`src/rtl/prog_loader_pkg.sv`:
```
// Shared types and constants for the boot-time program loader: FSM states,
// command header field positions, memory targets and address strides.
package prog_loader_pkg;

    typedef enum logic [2:0] {
        HDR,
        ADDR,
        DATA_LO,
        DATA_HI,
        RUN
    } state_t;

    localparam int HDR_TGT_BIT = 31;
    localparam int HDR_GO_BIT  = 30;
    localparam int HDR_RSV_MSB = 29;
    localparam int HDR_RSV_LSB = 16;
    localparam int HDR_CNT_MSB = 15;
    localparam int HDR_CNT_LSB = 0;

    localparam logic TGT_IMEM = 1'b0;
    localparam logic TGT_DMEM = 1'b1;

    localparam logic [63:0] IMEM_STRIDE = 64'd4;
    localparam logic [63:0] DMEM_STRIDE = 64'd8;

endpackage

```
`src/rtl/prog_loader.sv`:
```
// Streams a header/address/payload command sequence into the CPU's instruction
// and data memory external ports, then hands control to the CPU on a GO header.
module prog_loader
    import prog_loader_pkg::*;
#(
    parameter int CNT_W = 16
) (
    input  logic        clk,
    input  logic        rst,
    input  logic        in_valid,
    output logic        in_ready,
    input  logic [31:0] in_data,
    input  logic        halt,
    output logic [63:0] addr_ext,
    output logic        wen_ext,
    output logic        ren_ext,
    output logic [31:0] wdata_ext,
    output logic [63:0] addr_ext_2,
    output logic        wen_ext_2,
    output logic        ren_ext_2,
    output logic [63:0] wdata_ext_2,
    output logic        cpu_enable,
    output logic        busy,
    output logic        err
);

    state_t             state;
    logic   [CNT_W-1:0] cnt;
    logic   [63:0]      addr;
    logic   [31:0]      lo_hold;
    logic               tgt;
    logic               xfer;
    logic               last_word;

    // rst gates in_ready directly so no word is taken while reset is asserted.
    assign in_ready   = !rst && (state != RUN);
    assign xfer       = in_valid && in_ready;
    assign last_word  = (cnt == CNT_W'(1));
    assign busy       = (state == ADDR) || (state == DATA_LO) || (state == DATA_HI);
    assign cpu_enable = (state == RUN);
    assign ren_ext    = 1'b0;
    assign ren_ext_2  = 1'b0;

    always_ff @(posedge clk) begin
        if (rst) begin
            state       <= HDR;
            cnt         <= '0;
            addr        <= '0;
            lo_hold     <= '0;
            tgt         <= TGT_IMEM;
            err         <= 1'b0;
            wen_ext     <= 1'b0;
            addr_ext    <= '0;
            wdata_ext   <= '0;
            wen_ext_2   <= 1'b0;
            addr_ext_2  <= '0;
            wdata_ext_2 <= '0;
        end else begin
            wen_ext   <= 1'b0;
            wen_ext_2 <= 1'b0;
            case (state)
                HDR: begin
                    if (xfer) begin
                        if (|in_data[HDR_RSV_MSB:HDR_RSV_LSB]) begin
                            err <= 1'b1;
                        end else if (in_data[HDR_GO_BIT]) begin
                            state <= RUN;
                        end else begin
                            tgt   <= in_data[HDR_TGT_BIT];
                            cnt   <= CNT_W'(in_data[HDR_CNT_MSB:HDR_CNT_LSB]);
                            state <= ADDR;
                        end
                    end
                end
                ADDR: begin
                    if (xfer) begin
                        addr  <= {32'd0, in_data};
                        state <= (cnt == '0) ? HDR : DATA_LO;
                    end
                end
                DATA_LO: begin
                    if (xfer) begin
                        if (tgt == TGT_IMEM) begin
                            wen_ext   <= 1'b1;
                            addr_ext  <= addr;
                            wdata_ext <= in_data;
                            addr      <= addr + IMEM_STRIDE;
                            cnt       <= cnt - CNT_W'(1);
                            if (last_word) state <= HDR;
                        end else begin
                            lo_hold <= in_data;
                            state   <= DATA_HI;
                        end
                    end
                end
                DATA_HI: begin
                    if (xfer) begin
                        wen_ext_2   <= 1'b1;
                        addr_ext_2  <= addr;
                        wdata_ext_2 <= {in_data, lo_hold};
                        addr        <= addr + DMEM_STRIDE;
                        cnt         <= cnt - CNT_W'(1);
                        state       <= last_word ? HDR : DATA_LO;
                    end
                end
                RUN: begin
                    if (halt) state <= HDR;
                end
                default: state <= HDR;
            endcase
        end
    end

endmodule
```
`config.mk`:
```
export PLATFORM = ihp-sg13g2
export DESIGN_NAME = prog_loader
export DESIGN_NICKNAME = d
export VERILOG_FILES = /design/src/rtl/prog_loader_pkg.sv /design/src/rtl/prog_loader.sv
export SDC_FILE = /design/constraint.sdc
export NUM_CORES = 1
export LEC_CHECK = 0
export ABC_AREA = 0
export BUFFER_PORTS_ARGS = -buffer_cell sg13g2_buf_2
export CORE_MARGIN = 24
export CORE_UTILIZATION = 50
export DETAILED_ROUTE_END_ITERATION = 10
export GPL_TIMING_DRIVEN = 0
export PLACE_DENSITY = 0.79
export SLEW_MARGIN = 25
export SYNTH_ARGS = -nofsm -noshare
export SYNTH_HDL_FRONTEND = slang
export SYNTH_SLANG_ARGS = --single-unit
```
`constraint.sdc`:
```
create_clock -name clk -period 2.3 [get_ports clk]
set_input_delay 0.23 -clock clk [delete_from_list [all_inputs] [get_ports clk]]
set_output_delay 0.23 -clock clk [all_outputs]
set_load 0.01 [all_outputs]
```
* Word-level counts from Yosys, hierarchy flattened *
Index checks and enable logic that the tools add are counted.

word-level totals
  register bits = 343
  output and inout port bits = 232
  word-level logic and storage cells = 82

cells by class
  add/subtract/negate cells = 3
  equality and inequality tests = 15
  mux-type cells = 26
  bitwise gates (word level) = 6
  reductions and logical operators = 20

operators with widths
  operator                 number
  $mux W64                 4
  $pmux W64 S3             1
  $mux W16                 6
  $add A64 B3 Y64 const B  1
  $add A64 B4 Y64 const B  1
  $pmux W16 S3             1
  $mux W3                  9
  $eq A16 B1 Y1 const B    1
  $logic_not A16 Y1        1
  $ne A2 B2 Y1 const B     8
  $sub A16 B1 Y16 const B  1
  $pmux W3 S5              1
  $reduce_and A7 Y1        2
  $reduce_or A14 Y1        1
  $reduce_and A3 Y1        3
  $eq A3 B2 Y1 const B     2
  $ne A3 B3 Y1 const B     2
  $not A1 Y1               6
  $reduce_bool A3 Y1       2
  $reduce_and A5 Y1        1
  $mux W2                  2
  $reduce_and A4 Y1        1
  $eq A3 B1 Y1 const B     1
  $eq A3 B3 Y1 const B     1
  other kinds (8)          11

* Longest topological paths before layout *
  depth in word-level cells = 5
  depth in mapped cells = 10
  mapped depth without buffers = 8

* Least setup slack after synthesis *
OpenSTA, ideal clock, no wires.

  kind = flip-flop to flip-flop
  start = register addr[6]
  end = register addr[52]
  arrival time = 1.360 ns
  required time = 2.177 ns
  path slack = 0.816 ns
  cell stages (with the launch flop) = 10
  clock period less this slack = 1.484 ns
  path through = dfrbpq_1 buf_8 and4_1 buf_8 nand4_1 buf_4 nor4_2 nand4_1 a221oi_1 nor3_1

on the way
  cells in the longest elaborated chain, start to end = 4

RTL lines
  element                 RTL line            source
  from (decl)             prog_loader.sv:29   logic [63:0] addr;
  from (signal assigned)  prog_loader.sv:77   addr <= {32'd0, in_data};
  from (signal assigned)  prog_loader.sv:87   addr <= addr + IMEM_STRIDE;
  from (signal assigned)  prog_loader.sv:101  addr <= addr + DMEM_STRIDE;
  $add A64 B3 Y64         prog_loader.sv:87
  $mux W64                prog_loader.sv:83   if (tgt == TGT_IMEM) begin
  $mux W64                prog_loader.sv:82   if (xfer) begin
  $pmux W64 S3 (*)        prog_loader.sv:61   case (state)

Mark *: on every way between the ends. The rest lies on a longest branch, timed or not. The select of a mux whose other input is x is not followed.
A chain may end at the register's enable or synchronous reset.

* Worst setup path in the final report *
  start = register addr[2]
  end = register addr[7]

Same word-level chain as after synthesis.

==> impl_metrics.ini <==
[run_status]
status = completed

[clock_tree]
clock_latency_ns = 0.33
clock_path_buffers = 3
path_clk_slew_ns = 0.03
cts_buffers = 52
htreeDepth = 3
postCtsHoldBufs = 0
clock-root-buffer = buf_8
cts_tree = built
cts_sinks = 343

[pwr]
sw_frac_of_total_pct = 15.0
p_int_w = 0.0114
power.density_nw_per_um2 = 345
ir_drop_uv = 9240
p_leak_nw = 1510
power_switching_w = 0.00202
pwr-share-seq_pct = 60.1
p_clk_share_pct = 37.9
combPwrFrac_pct = 2.1

[detailed_routing]
wirelength_mm = 84.7
postRouteAntennaNets = 0
drt_iter0_markers = 1299
vias = 16291
drc = 0
detail_route.vias_per_cell = 5.96
wl_per_cell_um = 31.0
drtPass1Iterations = 5

[timing]
whs_ns = 0.135
rsz0062_at_grt = false
maxSlewViolCount = 0
setup_viol = 0
max_freq_ghz = 0.447
worst_slew_pin_slew_ns = 0.495
finalHoldViolations = 0
slew_headroom_pct = 80.3
fin_ws_ns = 0.0620
post-route-min-period_ns = 2.24
finalCritPeriodShare_pct = 97.3
drv_fanout = 0
finClkSkew_ns = 0.00855

[hold_path]
hp-class = primary input to flop
min_from = in_data[6]
min_to = wdata_ext_2[38]
holdPathStages = 3

[floorplan]
core_um2 = 59900
initial_core_util_pct = 51.3
die_w_um = 296
io_pins = 268
rows = 64
die-area_um2 = 87600
taps = 0
die_h_um = 296

[setup_path]
crit_path_frequent_cell = buf_1
timing.critical_path.to_type = flop
reg2regPathDepth = 13
crit_type = flop to flop
crit_fanout = 8
critical_path.cell_chain = buf_1 -> buf_1 -> nor2_1 -> buf_4 -> buf_1 -> nor3_1 -> buf_1 -> buf_2 -> buf_1 -> buf_1 -> o21ai_1 -> a221oi_1 -> nor2_1
start_kind = flop
crit_buf_inv = 8
r2r_start = addr[2]
startpoint = addr[2]
cp.arrival_ns = 2.43
timing.reg2reg.setup_slack_ns = 0.06
crit_required_ns = 2.49
r2r_end = addr[7]
slowest_delay_ns = 0.25
crit_family = buffers and inverters
crit_path_top_delay_cell = buf_1

[placed_design]
gp_congestion = 0.573
post-place-ws_ns = -0.118
port_buffers = 263
dp_hpwl_mm = 68.0

[global_routing]
overflow = 0
grt_pass1_wl_mm = 124
first_global_vias = 16102
track_usage_pct = 12.3
grt_max_degree = 9
grt_antenna_before_repair = 0

[logic_synthesis]
synthDistinctLibCells = 39
avgSynthCellArea_um2 = 15.9
synth_area_um2 = 30800
synth.ff_latch_count = 343
seq_area_frac_synth_pct = 54.6
syn_inst = 1935
yosysWarnings = 1

[layout]
fillCellCount = 3058
multi_input_area_um2 = 11900
final_layout_size_suffix_gt1_share_pct = 14.7
area.growth.synth_to_final_pct = 26.9
register_area_um2 = 16800
nNetsFinal = 2767
diodes = 0

[job]
max_cap_viol_count = 0
[layer usage]
metal	wire, µm	GRT usage, %	vias to the layer above
Metal5	362	0.0853	-
Metal3	38000	19.8	769
Metal2	39800	29.2	7443
Metal4	6510	1.03	42
Metal1	-	-	8037
[power groups by stage]
stage / Combinational [W] / Sequential (W) / Clock, W
final: 0.000278 / 0.00808 / 0.00510
after global routing: 0.000308 / 0.00808 / 0.00531
after CTS: 0.000262 / 0.00808 / 0.00509
after detailed placement: 0.000261 / 0.00815 / 0
after global placement: 0.000240 / 0.00815 / 0
after floorplan: 0.000131 / 0.00815 / 0
[area by class of cell]
| type | instances | area share (%) |
|---|---|---|
| Buffer | 205 | 4.91 |
| Clock buffer | 57 | 6.12 |
| Clock inverter | 1 | 0.0139 |
| Inverter | 25 | 0.363 |
| Multi-Input combinational cell | 1360 | 30.5 |
| Sequential cell | 343 | 43.0 |
| Tie cell | 345 | 6.41 |
| Timing Repair Buffer | 399 | 8.67 |
[cells by family (layout without fill, tap and decap cells)]
family | Yosys count | after routing | synth area share, %
AO/OA/AOI/OAI | 429 | 429 | 13.1
flip-flops | 343 | 343 | 54.6
buffers and inverters | 230 | 687 | 6.68
AND/OR/NAND/NOR | 912 | 912 | 24.5
XOR/XNOR | 10 | 10 | 0.472
other | 2 | 345 | 0.0472
multiplexers | 9 | 9 | 0.531
[state kept, by name, summed over array words and instances (netlist names), 3 cells and up]
name,count
addr,64
state,3
addr_ext_2,64
lo_hold,32
wdata_ext_2,64
cnt,16
wdata_ext,32
addr_ext,64
[cell usage in the layout (no fill, tap or decap), drive strengths merged, types with 26 or more instances in the layout]
cell type  count
nor2          72
dfrbpq       343
a22oi         26
a21oi        320
nand4         39
buf          661
nor4          26
tiehi        343
nand3         44
o21ai         61
nor3          43
inv           26
nand2        578
[cells in the mapped netlist]
cell      count  area share, %
nand2_1     575             14
dfrbpq_1    343             55
a21oi_1     320            9.4
buf_1       143            3.4
nor2_1       71            1.7
o21ai_1      61            1.8
nand3_1      44            1.3
nor3_1       41            1.2
nand4_1      39            1.4
buf_2        32           0.94
a22oi_1      26           0.92
inv_1        24           0.42
nor4_1       23           0.81
and3_1       21           0.87
buf_8        17            1.3
and2_1       16           0.47
nor2b_1      16           0.47
and4_1       15           0.71
nand2b_1     14           0.41
a21o_1       13           0.54
buf_4        13           0.61
nand3b_1     12           0.50
a221oi_1      9           0.42
mux2_1        9           0.53
or4_1         7           0.33
xnor2_1       5           0.24
xor2_1        5           0.24
or3_1         4           0.17
nand2_2       3           0.11
nor4_2        3           0.21
nor3_2        2           0.11
or2_1         2          0.059
inv_2         1          0.024
nor2_2        1          0.035
or2_2         1          0.035
or3_2         1          0.047
or4_2         1          0.053
tiehi         1          0.024
tielo         1          0.024
[metrics by stage]
step                      util [%]  cell area (µm²)  total power (W)  TNS (ns)  cells
after floorplan                  -            33200          0.00828         0   2278
after global placement        59.5            35600          0.00839         0   2541
after detailed placement      61.1            36600          0.00841     -1.45   2675
after CTS                     65.1            39000           0.0134         0   2733
after global routing          65.1            39000           0.0137         0   2735
final                         65.1            39000           0.0135         0   2735
[worst min-delay path: stages]
cell	delay, ns
buf_2	0.10
nand2_1	0.05
a21oi_1	0.05
[repair_timing]
| action | 4_1_cts | 5_1_grt |
|---|---|---|
| gates resized for setup | 2 | 6 |
| setup endpoints to repair | 20 | 90 |
| pin swaps | 0 | 1 |
| setup buffers | 0 | 2 |
[worst max-delay path by stage]
stage	endpoint	slack (ns)	cells after the start
floorplan	addr[52]	0.82	9
global placement	addr_ext[51]	0.34	10
detailed placement	addr_ext[51]	-0.12	12
CTS	addr_ext[51]	0.008	12
global route	addr[62]	0.01	11
finish	addr[7]	0.06	13
Power figures use the tool's default switching activity.
